This run uses the ASAP7 PDK with modified .lib files. The gates' delay, capacitance and power values were changed, so the results differ from those of the original ASAP7. The other PDK files (.lef, .gds, wire RC) are unchanged.

==> config.mk <==
export PLATFORM = asap7
export DESIGN_NAME = pulse_train_tx
export DESIGN_NICKNAME = d
export VERILOG_FILES = /design/src/rtl/pulse_train_tx.sv
export SDC_FILE = /design/constraint.sdc
export NUM_CORES = 1
export LEC_CHECK = 0
export BUFFER_PORTS_ARGS = -buffer_cell BUFx2_ASAP7_75t_R
export CAP_MARGIN = 30
export CORE_MARGIN = 1
export CORE_UTILIZATION = 52
export CORNER = TC
export DETAILED_ROUTE_END_ITERATION = 16
export PLACE_DENSITY = 0.74
export SLEW_MARGIN = 25
export SYNTH_ARGS = -nofsm -noshare
export SYNTH_HDL_FRONTEND = slang
export SYNTH_SLANG_ARGS = --single-unit
export TC_NLDM_LIB_FILES = /design/modified/asap7sc7p5t_AO_RVT_TT_nldm_211120.lib /design/modified/asap7sc7p5t_INVBUF_RVT_TT_nldm_220122.lib /design/modified/asap7sc7p5t_OA_RVT_TT_nldm_211120.lib /design/modified/asap7sc7p5t_SIMPLE_RVT_TT_nldm_211120.lib /design/modified/asap7sc7p5t_SEQ_RVT_TT_nldm_220123.lib
==> constraint.sdc <==
# times in ps, capacitances in fF
create_clock -name clk -period 310 [get_ports clk]
set_input_delay 15.5 -clock clk [delete_from_list [all_inputs] [get_ports clk]]
set_output_delay 15.5 -clock clk [all_outputs]
set_load 0.5 [all_outputs]
==> src/rtl/pulse_train_tx.sv <==
// Moore pulse-train transmitter: emits N high pulses of H' en-ticks separated by
// L' en-tick gaps, then a one-tick done, using a start/busy/done handshake.
module pulse_train_tx #(
    parameter int CNT_W = 8,
    parameter int LEN_W = 4
) (
    input  logic             clk,
    input  logic             rst_n,
    input  logic             en,
    input  logic             start,
    input  logic [CNT_W-1:0] count,
    input  logic [LEN_W-1:0] high_len,
    input  logic [LEN_W-1:0] low_len,
    output logic             out,
    output logic             busy,
    output logic             done
);

    typedef enum logic [1:0] {
        S_IDLE = 2'd0,
        S_HIGH = 2'd1,
        S_LOW  = 2'd2,
        S_DONE = 2'd3
    } state_t;

    localparam logic [LEN_W-1:0] LEN_ONE  = LEN_W'(1);
    localparam logic [LEN_W-1:0] LEN_ZERO = LEN_W'(0);
    localparam logic [CNT_W-1:0] CNT_ONE  = CNT_W'(1);
    localparam logic [CNT_W-1:0] CNT_ZERO = CNT_W'(0);

    state_t           state_q, state_d;
    logic [CNT_W-1:0] pulses_q, pulses_d;
    logic [LEN_W-1:0] phase_q, phase_d;
    logic [LEN_W-1:0] hlen_q, hlen_d;
    logic [LEN_W-1:0] llen_q, llen_d;
    logic             out_q, busy_q, done_q;

    // A zero-length phase request is stretched to one en-tick.
    function automatic logic [LEN_W-1:0] at_least_one(input logic [LEN_W-1:0] v);
        at_least_one = (v == LEN_ZERO) ? LEN_ONE : v;
    endfunction

    // Next-state and counter update, advancing only on enabled ticks.
    always_comb begin
        state_d  = state_q;
        pulses_d = pulses_q;
        phase_d  = phase_q;
        hlen_d   = hlen_q;
        llen_d   = llen_q;
        if (en) begin
            case (state_q)
                S_IDLE: begin
                    if (start) begin
                        hlen_d = at_least_one(high_len);
                        llen_d = at_least_one(low_len);
                        if (count == CNT_ZERO) begin
                            state_d  = S_DONE;
                            pulses_d = CNT_ZERO;
                            phase_d  = LEN_ZERO;
                        end else begin
                            state_d  = S_HIGH;
                            pulses_d = count;
                            phase_d  = at_least_one(high_len);
                        end
                    end else begin
                        state_d = S_IDLE;
                    end
                end
                S_HIGH: begin
                    if (phase_q == LEN_ONE) begin
                        pulses_d = pulses_q - CNT_ONE;
                        if (pulses_q == CNT_ONE) begin
                            state_d = S_DONE;
                            phase_d = LEN_ZERO;
                        end else begin
                            state_d = S_LOW;
                            phase_d = llen_q;
                        end
                    end else begin
                        phase_d = phase_q - LEN_ONE;
                    end
                end
                S_LOW: begin
                    if (phase_q == LEN_ONE) begin
                        state_d = S_HIGH;
                        phase_d = hlen_q;
                    end else begin
                        phase_d = phase_q - LEN_ONE;
                    end
                end
                S_DONE: begin
                    state_d = S_IDLE;
                end
                default: begin
                    state_d = S_IDLE;
                end
            endcase
        end else begin
            state_d = state_q;
        end
    end

    // State, counters and output flops; outputs track the next registered state.
    always_ff @(posedge clk) begin
        if (!rst_n) begin
            state_q  <= S_IDLE;
            pulses_q <= CNT_ZERO;
            phase_q  <= LEN_ZERO;
            hlen_q   <= LEN_ZERO;
            llen_q   <= LEN_ZERO;
            out_q    <= 1'b0;
            busy_q   <= 1'b0;
            done_q   <= 1'b0;
        end else begin
            state_q  <= state_d;
            pulses_q <= pulses_d;
            phase_q  <= phase_d;
            hlen_q   <= hlen_d;
            llen_q   <= llen_d;
            out_q    <= (state_d == S_HIGH);
            busy_q   <= (state_d != S_IDLE);
            done_q   <= (state_d == S_DONE);
        end
    end

    assign out  = out_q;
    assign busy = busy_q;
    assign done = done_q;

endmodule
==> asap7_excerpts/config.mk <==
# Some lines of asap7/config.mk
# A value set with ?= is a default, which the design's own settings replace.
export DONT_USE_CELLS          = *x1p*_ASAP7* *xp*_ASAP7*
export DONT_USE_CELLS          += SDF* ICG*
export PLACE_DENSITY ?= 0.60
export MIN_ROUTING_LAYER       ?= M2
export MIN_CLK_ROUTING_LAYER   ?= M4
export MAX_ROUTING_LAYER       ?= M7
==> asap7_excerpts/tech.lef <==
# Some lines of asap7/lef/asap7_tech_1x_201209.lef
LAYER M2
  TYPE ROUTING ;
  DIRECTION HORIZONTAL ;
  WIDTH 0.018 ;
  PITCH 0.045 0.036 ;
END M2
LAYER M3
  TYPE ROUTING ;
  DIRECTION VERTICAL ;
  PITCH 0.036 ;
  WIDTH 0.018 ;
END M3
LAYER M4
  TYPE ROUTING ;
  DIRECTION HORIZONTAL ;
  PITCH 0.048 ;
  WIDTH 0.024 ;
END M4
LAYER M5
  TYPE ROUTING ;
  DIRECTION VERTICAL ;
  PITCH 0.048 ;
  WIDTH 0.024 ;
END M5
LAYER M6
  TYPE ROUTING ;
  DIRECTION HORIZONTAL ;
  PITCH 0.064 ;
  WIDTH 0.032 ;
END M6
LAYER M7
  TYPE ROUTING ;
  DIRECTION VERTICAL ;
  PITCH 0.064 ;
  WIDTH 0.032 ;
  TYPE ROUTING ;
  DIRECTION VERTICAL ;
END M7
# Some lines of asap7/lef/asap7sc7p5t_28_R_1x_220121a.lef
SITE asap7sc7p5t
  CLASS CORE ;
  SIZE 0.054 BY 0.270 ;
END asap7sc7p5t
==> asap7_excerpts/setRC.tcl <==
# Some lines of asap7/setRC.tcl
# Resistance in kohm and capacitance in fF, per um of wire. Final timing uses extracted values instead.
set_layer_rc -layer M2 -resistance 4.62311E-02 -capacitance 1.84542E-01
set_layer_rc -layer M3 -resistance 3.63251E-02 -capacitance 1.53955E-01
set_layer_rc -layer M4 -resistance 2.03083E-02 -capacitance 1.89434E-01
set_layer_rc -layer M5 -resistance 1.93005E-02 -capacitance 1.71593E-01
set_layer_rc -layer M6 -resistance 1.18619E-02 -capacitance 1.76146E-01
set_layer_rc -layer M7 -resistance 1.25311E-02 -capacitance 1.47030E-01
set_wire_rc -signal -resistance 3.23151E-02 -capacitance 1.73323E-01
set_wire_rc -clock -resistance 5.13971E-02 -capacitance 1.44549E-01
==> asap7_excerpts/modified/cells.lib <==
/* Modified .lib (not the original ASAP7 values) */
/* Excerpt of the modified library that the flow read. It holds, for a selection of cell families,
   the type with the most instances after synthesis of run 1. It also covers part of the worst setup
   path after synthesis of run 1. Delay tables are given for some arcs of that path, cut to the rows
   and columns near its slews and loads. Of an arc's conditions, only those that set its delay on
   the path are kept. Further tables are examples, with their first few index points only. All files
   have the units and conditions of the first. Everything else is left out. */
/* /design/modified/asap7sc7p5t_AO_RVT_TT_nldm_211120.lib (modified) */
library (asap7sc7p5t_AO_RVT_TT_nldm_211120) {
  delay_model : table_lookup;
  capacitive_load_unit (1,ff);
  leakage_power_unit : "1pW";
  time_unit : "1ps";
  voltage_unit : "1V";
  nom_voltage : 0.7;
  lu_table_template (delay_template_7x7_x1) {
    variable_1 : input_net_transition;
    variable_2 : total_output_net_capacitance;
  }
  power_lut_template (power_template_7x7_x1) {
    variable_1 : input_transition_time;
    variable_2 : total_output_net_capacitance;
  }
  cell (AO21x1_ASAP7_75t_R) {
    area : 0.08748;
    leakage_power () {
      value : 145.6;
    }
    pin (Y) {
      direction : output;
      function : "(A1 * A2) + (B)";
      max_capacitance : 46.08;
      timing () {
        related_pin : "A1";
        timing_sense : positive_unate;
        timing_type : combinational;
        cell_rise (delay_template_7x7_x1) {
          index_1 ("5, 10, 20");
          index_2 ("0.72, 1.44, 2.88");
          values ( \
            "18.3431, 21.9433, 28.4854", \
            "19.5619, 23.1604, 29.6965", \
            "21.8008, 25.4031, 31.9525" \
          );
        }
      }
      internal_power () {
        related_pin : "B";
        when : "(!A1 * !A2)";
        rise_power (power_template_7x7_x1) {
          index_1 ("5, 10, 20");
          index_2 ("0.72, 1.44, 2.88");
          values ( \
            "0.131394, 0.136664, 0.140979", \
            "0.125986, 0.130958, 0.135431", \
            "0.120687, 0.124878, 0.130523" \
          );
        }
      }
    }
    pin (A1) {
      direction : input;
      capacitance : 0.550465;
      rise_capacitance : 0.550465;
      fall_capacitance : 0.542004;
    }
    pin (A2) {
      direction : input;
      capacitance : 0.56432;
      rise_capacitance : 0.56432;
      fall_capacitance : 0.563914;
    }
    pin (B) {
      direction : input;
      capacitance : 0.56503;
      rise_capacitance : 0.558865;
      fall_capacitance : 0.56503;
    }
  }
}
/* /design/modified/asap7sc7p5t_INVBUF_RVT_TT_nldm_220122.lib (modified) */
library (asap7sc7p5t_INVBUF_RVT_TT_nldm_211120) {
  lu_table_template (delay_template_7x7_x1) {
    variable_1 : input_net_transition;
    variable_2 : total_output_net_capacitance;
  }
  cell (BUFx2_ASAP7_75t_R) {
    area : 0.0729;
    leakage_power () {
      value : 148.704;
    }
    pin (Y) {
      direction : output;
      function : "A";
      max_capacitance : 92.16;
      timing () {
        related_pin : "A";
        timing_sense : positive_unate;
        timing_type : combinational;
        cell_rise (delay_template_7x7_x1) {
          index_1 ("5, 10");
          index_2 ("1.44, 2.88, 5.76");
          values ( \
            "15.768, 18.8551, 24.4182", \
            "17.4231, 20.4454, 26.1104" \
          );
        }
      }
    }
    pin (A) {
      direction : input;
      capacitance : 0.683877;
      rise_capacitance : 0.683877;
      fall_capacitance : 0.683814;
    }
  }
  cell (INVx1_ASAP7_75t_R) {
    area : 0.04374;
    leakage_power () {
      value : 48.0893;
    }
    pin (Y) {
      direction : output;
      function : "!A";
      max_capacitance : 46.08;
    }
    pin (A) {
      direction : input;
      capacitance : 0.787309;
      rise_capacitance : 0.787309;
      fall_capacitance : 0.786952;
    }
  }
  cell (INVx2_ASAP7_75t_R) {
    area : 0.05832;
    pin (Y) {
      direction : output;
      function : "!A";
      max_capacitance : 92.16;
      timing () {
        related_pin : "A";
        timing_sense : negative_unate;
        timing_type : combinational;
        cell_rise (delay_template_7x7_x1) {
          index_1 ("20, 40");
          index_2 ("2.88, 5.76, 11.52");
          values ( \
            "12.0036, 16.8322, 26.0114", \
            "16.2676, 22.5271, 32.0762" \
          );
        }
      }
    }
    pin (A) {
      direction : input;
      capacitance : 1.51487;
      rise_capacitance : 1.51487;
      fall_capacitance : 1.51334;
    }
  }
}
/* /design/modified/asap7sc7p5t_OA_RVT_TT_nldm_211120.lib (modified) */
library (asap7sc7p5t_OA_RVT_TT_nldm_211120) {
  lu_table_template (delay_template_7x7_x1) {
    variable_1 : input_net_transition;
    variable_2 : total_output_net_capacitance;
  }
  power_lut_template (power_template_7x7_x1) {
    variable_1 : input_transition_time;
    variable_2 : total_output_net_capacitance;
  }
  cell (OA21x2_ASAP7_75t_R) {
    area : 0.10206;
    leakage_power () {
      value : 160.04;
    }
    pin (Y) {
      direction : output;
      function : "(A1 * B) + (A2 * B)";
      max_capacitance : 92.16;
      timing () {
        related_pin : "A1";
        timing_sense : positive_unate;
        timing_type : combinational;
        cell_rise (delay_template_7x7_x1) {
          index_1 ("5, 10, 20, 40");
          index_2 ("1.44, 2.88");
          values ( \
            "27.7661, 32.6208", \
            "29.7681, 34.6195", \
            "34.1257, 38.9034", \
            "41.4753, 46.3564" \
          );
        }
      }
      timing () {
        related_pin : "B";
        timing_sense : positive_unate;
        timing_type : combinational;
        when : "(A1 * !A2)";
        cell_rise (delay_template_7x7_x1) {
          index_1 ("20, 40, 80, 160");
          index_2 ("1.44, 2.88, 5.76, 11.52");
          values ( \
            "33.3068, 38.1513, 46.5747, 62.1492", \
            "38.6697, 43.5731, 52.0703, 67.6995", \
            "46.7184, 51.7552, 60.3478, 76.0708", \
            "57.9644, 63.2399, 72.041, 87.8838" \
          );
        }
      }
      internal_power () {
        related_pin : "B";
        when : "(!A1 * A2)";
        rise_power (power_template_7x7_x1) {
          index_1 ("5, 10");
          index_2 ("1.44, 2.88");
          values ( \
            "0.226554, 0.237502", \
            "0.221724, 0.232342" \
          );
        }
      }
    }
    pin (A1) {
      direction : input;
      capacitance : 0.798745;
      rise_capacitance : 0.787889;
      fall_capacitance : 0.798745;
    }
    pin (A2) {
      direction : input;
      capacitance : 0.842243;
      rise_capacitance : 0.840851;
      fall_capacitance : 0.842243;
    }
    pin (B) {
      direction : input;
      capacitance : 0.824622;
      rise_capacitance : 0.824622;
      fall_capacitance : 0.81376;
    }
  }
}
/* /design/modified/asap7sc7p5t_SIMPLE_RVT_TT_nldm_211120.lib (modified) */
library (asap7sc7p5t_SIMPLE_RVT_TT_nldm_211120) {
  lu_table_template (delay_template_7x7_x1) {
    variable_1 : input_net_transition;
    variable_2 : total_output_net_capacitance;
  }
  cell (AND2x2_ASAP7_75t_R) {
    area : 0.08748;
    leakage_power () {
      value : 136.305;
    }
    pin (Y) {
      direction : output;
      function : "(A * B)";
      max_capacitance : 92.16;
      timing () {
        related_pin : "A";
        timing_sense : positive_unate;
        timing_type : combinational;
        cell_rise (delay_template_7x7_x1) {
          index_1 ("5, 10");
          index_2 ("1.44, 2.88, 5.76");
          values ( \
            "15.5011, 18.3594, 23.3256", \
            "16.4673, 19.3171, 24.3024" \
          );
        }
      }
    }
    pin (A) {
      direction : input;
      capacitance : 0.594491;
      rise_capacitance : 0.594491;
      fall_capacitance : 0.578227;
    }
    pin (B) {
      direction : input;
      capacitance : 0.647376;
      rise_capacitance : 0.647011;
      fall_capacitance : 0.647376;
    }
  }
  cell (NAND2x1_ASAP7_75t_R) {
    area : 0.08748;
    leakage_power () {
      value : 66.6019;
    }
    pin (Y) {
      direction : output;
      function : "(!A) + (!B)";
      max_capacitance : 46.08;
      timing () {
        related_pin : "A";
        timing_sense : negative_unate;
        timing_type : combinational;
        cell_rise (delay_template_7x7_x1) {
          index_1 ("5, 10");
          index_2 ("0.72, 1.44");
          values ( \
            "14.4242, 18.5444", \
            "16.8086, 21.0641" \
          );
        }
      }
    }
    pin (A) {
      direction : input;
      capacitance : 0.980281;
      rise_capacitance : 0.980281;
      fall_capacitance : 0.944431;
    }
    pin (B) {
      direction : input;
      capacitance : 0.980428;
      rise_capacitance : 0.978955;
      fall_capacitance : 0.980428;
    }
  }
  cell (NOR2x1_ASAP7_75t_R) {
    area : 0.08748;
    leakage_power () {
      value : 80.4215;
    }
    pin (Y) {
      direction : output;
      function : "(!A * !B)";
      max_capacitance : 46.08;
      timing () {
        related_pin : "A";
        timing_sense : negative_unate;
        timing_type : combinational;
        cell_rise (delay_template_7x7_x1) {
          index_1 ("5, 10, 20");
          index_2 ("0.72, 1.44");
          values ( \
            "7.59685, 9.89336", \
            "8.8276, 11.1422", \
            "10.7817, 13.3573" \
          );
        }
      }
    }
    pin (A) {
      direction : input;
      capacitance : 1.24169;
      rise_capacitance : 1.19504;
      fall_capacitance : 1.24169;
    }
    pin (B) {
      direction : input;
      capacitance : 1.2613;
      rise_capacitance : 1.2613;
      fall_capacitance : 1.25824;
    }
  }
  cell (OR3x1_ASAP7_75t_R) {
    area : 0.08748;
    leakage_power () {
      value : 73.102;
    }
    pin (Y) {
      direction : output;
      function : "(A) + (B) + (C)";
      max_capacitance : 46.08;
      timing () {
        related_pin : "A";
        timing_sense : positive_unate;
        timing_type : combinational;
        cell_rise (delay_template_7x7_x1) {
          index_1 ("5, 10, 20");
          index_2 ("0.72, 1.44, 2.88");
          values ( \
            "12.1073, 14.8921, 20.1844", \
            "13.6322, 16.4118, 21.7124", \
            "16.2484, 19.0347, 24.3412" \
          );
        }
      }
    }
    pin (A) {
      direction : input;
      capacitance : 0.857688;
      rise_capacitance : 0.857688;
      fall_capacitance : 0.854647;
    }
    pin (B) {
      direction : input;
      capacitance : 0.80194;
      rise_capacitance : 0.785527;
      fall_capacitance : 0.80194;
    }
    pin (C) {
      direction : input;
      capacitance : 0.802355;
      rise_capacitance : 0.784411;
      fall_capacitance : 0.802355;
    }
  }
  cell (XOR2x2_ASAP7_75t_R) {
    area : 0.16038;
    leakage_power () {
      value : 148.363;
    }
    pin (Y) {
      direction : output;
      function : "(A * !B) + (!A * B)";
      max_capacitance : 92.16;
      timing () {
        related_pin : "A";
        timing_sense : positive_unate;
        timing_type : combinational;
        when : "!B";
        cell_rise (delay_template_7x7_x1) {
          index_1 ("5, 10, 20");
          index_2 ("1.44, 2.88");
          values ( \
            "17.47, 20.4328", \
            "18.3848, 21.3456", \
            "20.0812, 23.0282" \
          );
        }
      }
    }
    pin (A) {
      direction : input;
      capacitance : 1.27996;
      rise_capacitance : 1.16641;
      fall_capacitance : 1.27996;
    }
    pin (B) {
      direction : input;
      capacitance : 1.35112;
      rise_capacitance : 1.35112;
      fall_capacitance : 1.34043;
    }
  }
}
/* /design/modified/asap7sc7p5t_SEQ_RVT_TT_nldm_220123.lib (modified) */
library (asap7sc7p5t_SEQ_RVT_TT_nldm_220123) {
  lu_table_template (delay_template_7x7) {
    variable_1 : input_net_transition;
    variable_2 : total_output_net_capacitance;
  }
  power_lut_template (passive_power_template_7x1) {
    variable_1 : input_transition_time;
  }
  cell (DFFHQNx1_ASAP7_75t_R) {
    area : 0.2916;
    leakage_power () {
      value : 206.763;
    }
    pin (QN) {
      direction : output;
      function : "IQN";
      max_capacitance : 46.08;
      timing () {
        related_pin : "CLK";
        timing_sense : non_unate;
        timing_type : rising_edge;
        cell_fall (delay_template_7x7) {
          index_1 ("5, 10");
          index_2 ("2.88, 5.76, 11.52");
          values ( \
            "46.5665, 56.3832, 72.6822", \
            "47.9396, 57.7567, 74.0517" \
          );
        }
      }
    }
    pin (CLK) {
      direction : input;
      capacitance : 0.531704;
      rise_capacitance : 0.531403;
      fall_capacitance : 0.531704;
      internal_power () {
        when : "(!D * !QN)";
        fall_power (passive_power_template_7x1) {
          index_1 ("5, 10");
          values ( \
            "0.52793, 0.524773" \
          );
        }
      }
    }
    pin (D) {
      direction : input;
      capacitance : 0.625881;
      rise_capacitance : 0.625881;
      fall_capacitance : 0.622391;
    }
    ff (IQN,IQNN) {
      clocked_on : "CLK";
      next_state : "!D";
    }
  }
}
Results with the modified .lib:
== Word level (Yosys, flattened, before mapping) ==
Index checks and enable logic that the tools add are counted.
Storage, ports and cells
  register bits after elaboration: 25
  word-level logic and storage cells: 48
  input bits: 20
  output and inout bits: 3
Cells by class
  mux-type cells: 19
  eq/ne operators: 9
  $add $sub $neg: 2
  reduce and logical (&&, ||, !) cells: 10
Operators by type and width (count)
  $mux W4: 7
  $mux W8: 3
  $pmux W8 S2: 1
  $pmux W4 S3: 1
  $mux W2: 5
  $eq A8 B1 Y1 const B: 1
  $logic_not A4 Y1: 2
  $logic_not A8 Y1: 1
  $pmux W2 S4: 1
  $sub A8 B1 Y8 const B: 1
  $eq A2 B2 Y1 const B: 3
  $reduce_and A3 Y1: 2
  $eq A2 B1 Y1 const B: 2
  $eq A4 B1 Y1 const B: 1
  $ne A2 B2 Y1 const B: 2
  $reduce_and A4 Y1: 1
  $reduce_bool A2 Y1: 2
  $sub A4 B1 Y4 const B: 1
  $reduce_bool A3 Y1: 1
  $logic_not A2 Y1: 1
  $mux W1: 1

== Logic depth before layout (Yosys ltp) ==
Gate-level depths: netlist of run 1.
  word-level depth: 6
  gate-level depth with buffers: 6

== Least setup slack after synthesis of run 1 ==
OpenSTA, ideal clock, no wires.
  path type: flip-flop to flip-flop
  start point: register state_q[0]
  end point: register pulses_q[1]
  setup time: 16.1 ps
  slack: 52.0 ps
  cell stages (with the launch flop): 6
  data arrival time: 241.9 ps
  clock period less this slack: 258.0 ps
  cell sequence: DFFHQNx1 -> INVx2 -> OA211x2 -> OA21x2 -> OA21x2 -> OA21x2
On the way
  cells in the longest elaborated chain, start to end: 3
  elaborated cells between the ends (all ways): 7
  those cells by class: 3 x eq/ne; 1 x mux; 3 x reduce/logical
Ends and longest elaborated chain
  from (decl): RTL line 31  | state_t state_q, state_d;
  from (signal assigned): RTL line 115  | state_q <= state_d;
  $eq A2 B1 Y1 / $logic_not A2 Y1 (equally long branches): RTL line 51  | case (state_q)
  $ne A2 B2 Y1 (no line) / $reduce_bool A2 Y1 (equally long branches)
  $reduce_and A4 Y1 (no line)
  to (signal assigned): RTL line 116  | pulses_q <= pulses_d;
  to (decl): RTL line 32  | logic [CNT_W-1:0] pulses_q, pulses_d;
Several ways; a longest one is shown, not always the timed one.
A chain may end at the register's enable or synchronous reset.

== Worst setup path in the final report of run 1 ==
  start point: register state_q[1]
  end point: register pulses_q[4]
Same word-level chain as after synthesis.

== Cells and area after synthesis of run 1, for the excerpt's cell types ==
Instances and area
  DFFHQNx1: count 25, area of all instances 7.290 µm²
  OA21x2: count 23, area of all instances 2.347 µm²
  AO21x1: count 16, area of all instances 1.400 µm²
  INVx1: count 15, area of all instances 0.656 µm²
  NAND2x1: count 14, area of all instances 1.225 µm²
  AND2x2: count 11, area of all instances 0.962 µm²
  OR3x1: count 7, area of all instances 0.612 µm²
  BUFx2: count 5, area of all instances 0.364 µm²
  NOR2x1: count 3, area of all instances 0.262 µm²
  XOR2x2: count 2, area of all instances 0.321 µm²
  INVx2: count 1, area of all instances 0.058 µm²
  types not in the excerpt (23): count 62, area of all instances 7.713 µm²
  total: count 184, area of all instances 23.211 µm²

== Worst setup path after synthesis of run 1, arc by arc ==
OpenSTA, ideal clock, no wires.
Launch
  path type: flip-flop to flip-flop
  launch clock arrival: 0.0 ps
Arcs
  DFFHQNx1: pins CLK->QN, edges rise->fall, input transition 0.0 ps, fanout 4, load 4.02 fF, arc delay 49.1 ps, arrival at the output 49.1 ps
  INVx2: pins A->Y, edges fall->rise, input transition 33.3 ps, fanout 10, load 6.82 fF, arc delay 22.4 ps, arrival at the output 71.5 ps
  OA211x2: pins A1->Y, edges rise->rise, input transition 29.1 ps, fanout 3, load 3.45 fF, arc delay 51.0 ps, arrival at the output 122.4 ps
  OA21x2: pins B->Y, edges rise->rise, input transition 30.8 ps, fanout 8, load 7.00 fF, arc delay 52.9 ps, arrival at the output 175.3 ps
  OA21x2: pins B->Y, edges rise->rise, input transition 47.6 ps, fanout 1, load 0.79 fF, arc delay 38.0 ps, arrival at the output 213.3 ps
  OA21x2: pins A1->Y, edges rise->rise, input transition 13.6 ps, fanout 1, load 0.63 fF, arc delay 28.6 ps, arrival at the output 241.9 ps
At the end point
  data arrival time: 241.9 ps
  required time: 293.9 ps
  slack: 52.0 ps

Results with the modified .lib:
==> flow_metrics.tcl, run 1 <==
set metrics [dict create \
    run_status "finished clean" \
    grt_pass1_vias 1659 \
    placement.io_buffers 22 \
    postSynth.topFlopCell "DFFHQNx1" \
    final_common_cell "BUFx2" \
    criticalPathCategory "register to register" \
    grt_first_pass_wirelength_um 730 \
    dominant_cell_type_by_area_after_synthesis "DFFHQNx1" \
    main_combinational_cell_family_by_area_after_synthesis "compound AO/OA/AOI/OAI gates" \
    vdd_ir_drop_max_uv 2429 \
    largest_net_degree_at_the_start_of_global_routing 23 \
    start_util_pct 53.93 \
    final_cell_count_no_fill 256 \
    post-cts-setup-buffers 0 \
    finalSetupViolCount 0 \
    crit_end_category "register" \
    fill_cells 247 \
    rsz0062_at_grt "false" \
    routabilityCongestion 0.5057 \
    hold_buf_count_cts 0 \
    fp.dieH_um 8.681 \
    synth_area_sq_um 23.21 \
    io_pins 23 \
    synthSimpleGateAreaFrac_pct 25.75 \
    synth_sequential_area_ratio_pct 31.41 \
    clkSinkCount 25 \
    crit_top_cell "OA21x2" \
    clock-root-buffer "BUFx2" \
    drtIter0Drc 59 \
    syn_nets 204 \
    post_synth.cell_area_avg_sq_um 0.1261 \
    timing.final.crit_period_ps 280.8 \
    detail_route.drc_violations 0 \
    max_slew_margin_vs_limit_pct 72.05 \
    post_cts_resize_count 0 \
    most-common-layout-cells "BUFx2 (26), DFFHQNx1 (25), OA21x2 (23)" \
    worst_hold_path_type "input port to register" \
    clock_buffer_count_from_cts 3 \
    timing.rr.start "state_q[1]$_SDFF_PN0_" \
    ant_nets 0 \
    path_delay_family "compound AO/OA/AOI/OAI gates" \
    worstPathArrival_ps 320 \
    worst-path-max-fanout 12 \
    die_w_um 8.681 \
    timing.rr.end "pulses_q[4]$_SDFFE_PN0P_" \
    crit_buf_inv 0 \
    nets 229 \
    synthDistinctLibCells 34 \
    grtUsageTotal_pct 7.432 \
    asyncSetResetFlopFracSynth_pct 0 \
    overflow 0 \
    vias_per_instance 6.887 \
    postSynthRegisterBits 25 \
    post_synth_xor_area_fraction_pct 2.073 \
    drv.max_cap_violation_count 0 \
    end_of_the_worst_hold_path "llen_q[1]$_SDFFE_PN0P_" \
    vias 1763 \
    share_of_layout_cells_above_drive_strength_1_pct 46.15 \
    number_of_cells_in_the_design_after_placement 252 \
    netlist_instances 184 \
    part_of_the_cycle_the_worst_path_needs_pct 90.58 \
    cts-htree-levels 1 \
    antenna-diode-count 0 \
    wl_per_cell_um 1.746 \
    die_area_sq_um 75.36 \
    worstHoldPathCells 2 \
    fin_setup_tns_ps 0 \
    cell_chain_of_the_critical_path "OA211x2 > OAI21x1 > OA21x2 > OA21x2" \
    max-clock-path-buffers 2 \
    timing.final.max_slew_violations 0 \
    insertion_delay_ps 50 \
    worst_hold_startpoint "low_len[1]" \
    worstPathRequired_ps 349 \
    layout-area-overhead-vs-synth_pct 13.76 \
    fp-row-count 24 \
    max_stage_delay_ps 85 \
    fp.coreArea_sq_um 43.04 \
    yosysWarningCount 1 \
    hold_violations_final 0 \
    netlist.area_leader.share_pct 31.41 \
    setup.worst_path.start_class "register" \
    place.detailed.hpwl_um 347.5 \
    cts_tree "built" \
    cellLeakagePower_uw 0.02010 \
    worst_clock_skew_ps 5.002 \
    drt_pass1_iterations 2 \
    synth.area.top_cells "DFFHQNx1 (31%), OA21x2 (10%), OA211x2 (8.0%)" \
    worst_setup_hold_path_clk_slew_ps 45 \
    worst-r2r-cell-count 4 \
    worst_slew_pin_slew_ps 89.44 \
    postRouteWirelength_um 447 \
    adder_cell_fraction_of_synth_area_pct 0 \
    reg2reg_setup_slack_ps 29 \
    synth_compound_area_share_pct 35.11 \
    crit_slowest_cell "OA211x2" \
    pwr_density_cell_nw_per_um2 9995 \
    max_clock_freq_ghz 3.561 \
]
[cell type report]
type / count / area, sq um / area share [%]
Clock buffer: 4 / 0.2916 / 1.104
Inverter: 17 / 0.8602 / 3.258
Multi-Input combinational cell: 136 / 14.61 / 55.33
Sequential cell: 25 / 7.290 / 27.61
Tap cell: 48 / 1.400 / 5.301
Timing Repair Buffer: 26 / 1.954 / 7.399
[cell families after synthesis]
logic type	Yosys count
compound gates	73
xor+xnor	3
flops	25
buf+inv	23
simple gates	60
[worst reg2reg max path, delay by kind of cell, from the launching register on]
family         cells  stage delay (ps)
AO/OA/AOI/OAI      4              196
flip-flops         1               75
[how the worst max path moves through the flow]
stage / startpoint / endpoint / slack [ps] / depth (start not counted)
6_report: state_q[1]$_SDFF_PN0_ / pulses_q[4]$_SDFFE_PN0P_ / 29 / 4
5_1_grt: state_q[1]$_SDFF_PN0_ / pulses_q[6]$_SDFFE_PN0P_ / 21 / 4
4_1_cts: state_q[1]$_SDFF_PN0_ / pulses_q[6]$_SDFFE_PN0P_ / 30 / 4
3_5_place_dp: state_q[1]$_SDFF_PN0_ / pulses_q[0]$_SDFFE_PN0P_ / 34 / 4
3_3_place_gp: state_q[1]$_SDFF_PN0_ / pulses_q[0]$_SDFFE_PN0P_ / 37 / 4
2_1_floorplan: state_q[0]$_SDFF_PN0_ / pulses_q[1]$_SDFFE_PN0P_ / 52 / 5
[synth_stat cells, drive strengths merged, types with 3 or more instances]
cell,count
AND2,11
OAI21,5
OR3,7
NOR2,3
AO21,16
INV,17
OA21,23
OR4,8
OA211,16
NAND2,15
AOI21,6
AND4,4
BUF,6
AND3,8
DFFHQN,25
[power breakdown]
group	switching [uW]	internal, uW
Sequential	11.8	98.5
Combinational	51.1	51.1
Clock	33.0	18.5
Total	95.9	168
[routing by layer]
metal | GRT usage [%] | wire length, um
M7 | 0 | 0
M6 | 0 | 0
M3 | 15.64 | 223
M2 | 15.73 | 161
M4 | 1.999 | 44
M5 | 2.545 | 17
[registers in the layout, indices dropped and copies added, names as in the netlist]
| signal | flops |
|---|---|
| hlen_q | 4 |
| phase_q | 4 |
| busy | 1 |
| pulses_q | 8 |
| state_q | 2 |
| out | 1 |
| llen_q | 4 |
| done | 1 |
[through the flow]
step / power [uW] / hold slack, ps / cell area [sq um] / util, % / worst slack (ps)
after floorplan: 198.4 / 32.56 / 23.21 / - / 52.03
after global placement: 215.4 / 60.30 / 26.11 / 60.67 / 37.48
after detailed placement: 216.0 / 61.01 / 26.11 / 60.67 / 34.18
after CTS: 263.7 / 6.396 / 26.40 / 61.35 / 29.72
after global routing: 270.4 / 4.374 / 26.40 / 61.35 / 20.61
final: 263.9 / 5.069 / 26.40 / 61.35 / 29.21
No activity file was read; power rests on OpenSTA's default activity.
==> inputs of run 2 (changes only) <==
--- a/config.mk
+++ b/config.mk
@@ -11,7 +11,9 @@
 export CORE_UTILIZATION = 52
 export CORNER = TC
 export DETAILED_ROUTE_END_ITERATION = 16
+export HOLD_SLACK_MARGIN = 6.0
 export PLACE_DENSITY = 0.74
+export RECOVER_POWER = 50
 export SLEW_MARGIN = 25
 export SYNTH_ARGS = -nofsm -noshare
 export SYNTH_HDL_FRONTEND = slang
Results with the modified .lib:
==> run 2 against run 1 <==
Net effect: total power grew 0.23%; register-to-register slack is essentially flat; non-clock buffer count is 3 higher; combinational power about the same; fmax barely moved; clock skew about the same; sequential share of layout area down 0.18 points; clock-buffer cell count did not move; first-iteration DRC count stayed put; utilization is 0.41 points higher; worst hold slack improved by 4.5 ps; highest routed layer unchanged.
==> flow_metrics.tcl, run 2 (synthesis results as in run 1) <==
set metrics [dict create \
    net_switching_power_figure_uw 96.29 \
    die_w_um 8.681 \
    max_slew_margin_vs_limit_pct 71.83 \
    worstPathRequired_ps 350 \
    largest_net_degree_at_the_start_of_global_routing 23 \
    timing.final.crit_period_ps 280.8 \
    setup.worst_path.start_class "register" \
    grtUsageTotal_pct 7.432 \
    end_of_the_worst_hold_path "hlen_q[3]$_SDFFE_PN0P_" \
    clock-root-buffer "BUFx2" \
    max_stage_delay_ps 84 \
    cell_chain_of_the_critical_path "OA211x2 > OAI21x1 > OA21x2 > OA21x2" \
    routabilityCongestion 0.5057 \
    nets 232 \
    m4_length_um 43 \
    drt_pass1_iterations 2 \
    power_uw 264.5 \
    m2Wirelength_um 161 \
    worst_setup_hold_path_clk_slew_ps 45 \
    clock_buffer_count_from_cts 3 \
    dr_wl_m3_um 225 \
    final.hold.worst_slack_ps 9.525 \
    worstPathArrival_ps 320 \
    timing.rr.start "state_q[1]$_SDFF_PN0_" \
    io_pins 23 \
    power_frac_comb_pct 38.8 \
    fp.coreArea_sq_um 43.04 \
    die_area_sq_um 75.36 \
    max-clock-path-buffers 2 \
    place.detailed.hpwl_um 347.5 \
    worst_hold_startpoint "high_len[3]" \
    cts-htree-levels 1 \
    postRouteWirelength_um 448 \
    hold_violations_final 0 \
    worstHoldPathCells 2 \
    worst_clock_skew_ps 5.008 \
    worst_hold_path_type "input port to register" \
    share_of_layout_cells_above_drive_strength_1_pct 46.92 \
    number_of_cells_in_the_design_after_placement 252 \
    p_int_uw 168.2 \
    wl_per_cell_um 1.730 \
    timing.rr.end "pulses_q[4]$_SDFFE_PN0P_" \
    grt_first_pass_wirelength_um 730 \
    timing.final.max_slew_violations 0 \
    power.share.clock_pct 19.5 \
    drtIter0Drc 59 \
    vdd_ir_drop_max_uv 2451 \
    layout-area-overhead-vs-synth_pct 14.51 \
    worst_slew_pin_slew_ps 90.14 \
    vias_per_instance 6.865 \
    grt_pass1_vias 1659 \
    top_register "pulses_q" \
    largest_reg_flops 8 \
    insertion_delay_ps 50 \
    finalSetupViolCount 0 \
    crit_end_category "register" \
    placedInstanceArea_sq_um 26.11 \
    crit_slowest_cell "OA211x2" \
    fp-row-count 24 \
    vias 1778 \
    crit_top_cell "OA21x2" \
    antenna-diode-count 0 \
    reg2reg_setup_slack_ps 29 \
    post_cts_resize_count 0 \
    cellLeakagePower_uw 0.02017 \
    part_of_the_cycle_the_worst_path_needs_pct 90.58 \
    sequential_cell_area_sq_um 7.290 \
    final_common_cell "BUFx2" \
    sw_frac_of_total_pct 36.40 \
    pwr_density_cell_nw_per_um2 9952 \
    most-common-layout-cells "BUFx2 (32), DFFHQNx1 (25), OA21x2 (23)" \
    overflow 0 \
    detail_route.drc_violations 0 \
    power.share.sequential_pct 41.7 \
    fill_cells 248 \
    ant_nets 0 \
    rsz0062_at_grt "false" \
    criticalPathCategory "register to register" \
    area_taken_by_multi_input_logic_gates_sq_um 14.61 \
    final_cell_count_no_fill 259 \
    placement.io_buffers 22 \
    worst-r2r-cell-count 4 \
    cts_tree "built" \
    clkSinkCount 25 \
    fin_setup_tns_ps 0 \
    fp.dieH_um 8.681 \
    final_design_area_no_fill_sq_um 26.58 \
    run_status "finished clean" \
    drv.max_cap_violation_count 0 \
    max_clock_freq_ghz 3.561 \
    worst-path-max-fanout 12 \
    start_util_pct 53.93 \
    crit_path_start "state_q[1]$_SDFF_PN0_" \
]
run 2: metal layers:
metal  vias to the layer above  global-route usage [%]  share of wire [%]
M6                           0                       0                  0
M1                         728                       -                  -
M7                           -                       0                  0
M2                         935                   15.73                 36
M3                          97                   15.64                 50
M5                           0                   2.545                3.8
M4                          18                   1.999                9.6
run 2: layout make-up:
class | instances | share of cell area (%)
repair buffers | 29 | 8.009
clock buffers | 4 | 1.097
flip-flops and latches | 25 | 27.43
well taps | 48 | 5.266
multi-input cells | 136 | 54.96
inverters | 17 | 3.236
run 2: power groups by stage:
stage	sequential, uW	clock (uW)	combinational (uW)
after floorplan	113	0	85.5
after global placement	114	0	101
after detailed placement	114	0	102
after CTS	110	51.3	102
after global routing	111	53.3	107
final	110	51.6	103
run 2: worst max path at each step:
stage	to	slack (ps)	cells past startpoint
finish	pulses_q[4]$_SDFFE_PN0P_	29	4
global route	pulses_q[6]$_SDFFE_PN0P_	20	4
CTS	pulses_q[6]$_SDFFE_PN0P_	30	4
detailed placement	pulses_q[0]$_SDFFE_PN0P_	34	4
global placement	pulses_q[0]$_SDFFE_PN0P_	37	4
floorplan	pulses_q[1]$_SDFFE_PN0P_	52	5
run 2: stage by stage:
step,worst slack [ps],util (%)
floorplan,52.03,-
global placement,37.48,60.67
detailed placement,34.18,60.67
CTS,29.72,61.35
global route,20.46,61.75
finish,29.19,61.75
run 2: critical path, delay by kind of cell (launching register included):
kind               cells  cell delay [ps]
AOI/OAI and AO/OA      4              195
DFF                    1               75
run 2: timing repair:
| item | 4_1_cts | 5_1_grt |
|---|---|---|
| hold buffers | 0 | 3 |
| hold endpoints to repair | 0 | 3 |
| setup buffers | 0 | 0 |
==> inputs of run 3 (changes only) <==
--- a/config.mk
+++ b/config.mk
@@ -5,6 +5,7 @@
 export SDC_FILE = /design/constraint.sdc
 export NUM_CORES = 1
 export LEC_CHECK = 0
+export ABC_AREA = 1
 export BUFFER_PORTS_ARGS = -buffer_cell BUFx2_ASAP7_75t_R
 export CAP_MARGIN = 30
 export CORE_MARGIN = 1
Results with the modified .lib:
==> run 3 against run 2 <==
Net effect: sequential cell count did not move; sequential power about the same; largest power group unchanged; sequential share of layout area shrank 2.7 points.
==> flow_metrics.tcl, run 3 <==
set metrics [dict create \
    run_status "finished clean" \
    path_delay_family "simple AND/OR/NAND/NOR gates" \
    detail_route.drc_violations 0 \
    clock-root-buffer "BUFx2" \
    post-cts-setup-buffers 0 \
    netlist_top_cells_count "INVx1 (48), NOR2x1 (45), AOI21x1 (34), DFFHQNx1 (25), AND3x1 (18)" \
    place.detailed.hpwl_um 341.1 \
    dominant_cell_type_by_area_after_synthesis "DFFHQNx1" \
    yosysWarningCount 1 \
    largest_net_degree_at_the_start_of_global_routing 17 \
    criticalPathCategory "register to register" \
    worst-r2r-cell-count 7 \
    hold_violations_final 0 \
    end_of_the_worst_hold_path "hlen_q[0]$_SDFFE_PN0P_" \
    vdd_ir_drop_max_uv 1900 \
    cellLeakagePower_uw 0.02169 \
    syn_nets 253 \
    crit_buf_inv 1 \
    yosys.cell_count.top_type "INVx1" \
    cts-htree-levels 1 \
    rsz0062_at_grt "false" \
    placedInstanceArea_sq_um 28.34 \
    max-clock-path-buffers 2 \
    grtUsageTotal_pct 7.451 \
    die_w_um 9.084 \
    worst_hold_startpoint "high_len[0]" \
    crit_slowest_cell "DFFHQNx1" \
    max_slew_margin_vs_limit_pct 53.24 \
    wl_per_cell_um 1.408 \
    timing.rr.start "state_q[1]$_SDFF_PN0_" \
    start_util_pct 55.08 \
    largest_reg_flops 8 \
    pwr_density_cell_nw_per_um2 9049 \
    finalSetupViolCount 0 \
    reg2reg_setup_slack_ps 32 \
    worstPathRequired_ps 348 \
    worst-path-max-fanout 16 \
    drtIter0Drc 19 \
    top_register "pulses_q" \
    antenna-diode-count 0 \
    drv.max_cap_violation_count 0 \
    clkSinkCount 25 \
    grt_pass1_vias 1828 \
    synthDistinctLibCells 23 \
    power.share.sequential_pct 40.6 \
    fp.dieH_um 9.084 \
    asyncSetResetFlopFracSynth_pct 0 \
    routabilityCongestion 0.4966 \
    net_switching_power_figure_uw 105.4 \
    fp.coreArea_sq_um 47.39 \
    postSynthRegisterBits 25 \
    layout-area-overhead-vs-synth_pct 13.13 \
    share_of_layout_cells_above_drive_strength_1_pct 29.32 \
    max_clock_freq_ghz 3.603 \
    synth.area.top_cells "DFFHQNx1 (28%), AOI21x1 (15%), NOR2x1 (15%)" \
    postSynth.topFlopCell "DFFHQNx1" \
    insertion_delay_ps 51 \
    io_pins 23 \
    nets 287 \
    power_frac_comb_pct 40.2 \
    worstPathArrival_ps 315 \
    post_synth.cell_area_avg_sq_um 0.1120 \
    final_common_cell "INVx1" \
    setup.worst_path.start_class "register" \
    grt_first_pass_wirelength_um 769 \
    overflow 0 \
    synth_sequential_area_ratio_pct 27.93 \
    cts_tree "built" \
    timing.rr.end "pulses_q[6]$_SDFFE_PN0P_" \
    vias 1853 \
    power.share.clock_pct 19.2 \
    worst_clock_skew_ps 5.523 \
    netlist_instances 233 \
    max_stage_delay_ps 73 \
    netlist.area_leader.share_pct 27.93 \
    final_cell_count_no_fill 316 \
    synth_area_sq_um 26.10 \
    timing.final.max_slew_violations 0 \
    crit_top_cell "NOR2x1" \
    die_area_sq_um 82.52 \
    p_int_uw 161.7 \
    final_design_area_no_fill_sq_um 29.52 \
    fill_cells 278 \
    number_of_cells_in_the_design_after_placement 298 \
    fp-row-count 25 \
    worst_setup_hold_path_clk_slew_ps 48 \
    worst_slew_pin_slew_ps 149.6 \
    timing.final.crit_period_ps 277.5 \
    postRouteWirelength_um 445 \
    ant_nets 0 \
    crit_end_category "register" \
    clock_buffer_count_from_cts 3 \
    most-common-layout-cells "INVx1 (49), NOR2x1 (45), BUFx2 (39)" \
    part_of_the_cycle_the_worst_path_needs_pct 89.53 \
    worstHoldPathCells 4 \
    sw_frac_of_total_pct 39.45 \
    cell_chain_of_the_critical_path "AND2x4 > AOI21x1 > INVx1 > NOR3x1 > AND3x1 > NOR2x1 > NOR2x1" \
    vias_per_instance 5.864 \
    placement.io_buffers 22 \
    worst_hold_path_type "input port to register" \
    fin_setup_tns_ps 0 \
    drt_pass1_iterations 2 \
]
[run 3: changes by cell type in the layout (fill, tap and decap cells not counted), sizes merged, moves of 11 or more]
cell   change
OA21      -11
AOI21     +28
NOR2      +43
OA211     -14
INV       +35
AO21      -14
[run 3: worst max-delay path by stage]
stage / slack (ps) / cells after the start / start / endpoint
CTS: 60 / 7 / state_q[1]$_SDFF_PN0_ / pulses_q[6]$_SDFFE_PN0P_
detailed placement: 66 / 8 / state_q[1]$_SDFF_PN0_ / busy$_SDFF_PN0_
floorplan: 95 / 8 / state_q[1]$_SDFF_PN0_ / phase_q[3]$_SDFFE_PN0P_
global placement: 70 / 8 / state_q[1]$_SDFF_PN0_ / busy$_SDFF_PN0_
finish: 32 / 7 / state_q[1]$_SDFF_PN0_ / pulses_q[6]$_SDFFE_PN0P_
global route: 27 / 7 / state_q[1]$_SDFF_PN0_ / pulses_q[6]$_SDFFE_PN0P_
[run 3: layout make-up]
cell class              count  area, sq um  area share [%]
well taps                  50        1.458           4.938
flip-flops and latches     25        7.290           24.69
repair buffers             37        2.712           9.185
clock inverters             1      0.08748          0.2963
inverters                  51        2.260           7.654
clock buffers               3       0.2187          0.7407
multi-input cells         149        15.50           52.49
[run 3: kinds of logic (layout without fill, tap and decap cells)]
logic type	Yosys count	count (layout)	share of synthesized area [%]
and+or+nand+nor	89	89	32.01
DFF	25	25	27.93
buffers and inverters	59	92	12.18
AOI/OAI and AO/OA	55	55	24.80
xor gates and xnor gates	5	5	3.073
[run 3: metal layers]
layer | part of all wire, % | up-vias | routed length (um) | global-route usage, %
M1 | - | 794 | - | -
M2 | 40 | 966 | 180 | 16.68
M3 | 48 | 70 | 213 | 14.45
M4 | 5.8 | 23 | 26 | 1.758
M5 | 5.6 | 0 | 25 | 3.355
M6 | 0 | 0 | 0 | 0
M7 | 0 | - | 0 | 0
[run 3: per-stage QoR]
stage	total power (uW)	setup slack [ps]	hold WS [ps]	util (%)
6_report	267.2	32.46	7.691	62.31
5_1_grt	276.6	27.30	6.247	62.31
4_1_cts	268.8	60.44	6.018	62.46
3_5_place_dp	216.7	65.88	53.68	59.82
3_3_place_gp	216.2	70.09	52.41	59.82
2_1_floorplan	205.6	94.98	28.71	-
[run 3: timing repair]
action | 4_1_cts | 5_1_grt
resized for setup | 0 | 0
hold buffers | 13 | 1
endpoints found under the hold margin | 15 | 1
[run 3: worst reg2reg max path, stage by stage (launching register included)]
cell      delay (ps)
DFFHQNx1          73
AND2x4            29
AOI21x1           22
INVx1             15
NOR3x1            65
AND3x1            41
NOR2x1            11
NOR2x1             9
[run 3: power groups by stage]
stage	logic, uW	registers, uW	clock network, uW
after global placement	104	113	0
after detailed placement	104	113	0
final	107	109	51.2
after global routing	112	109	54.9
after floorplan	96.4	109	0
after CTS	108	109	52.1
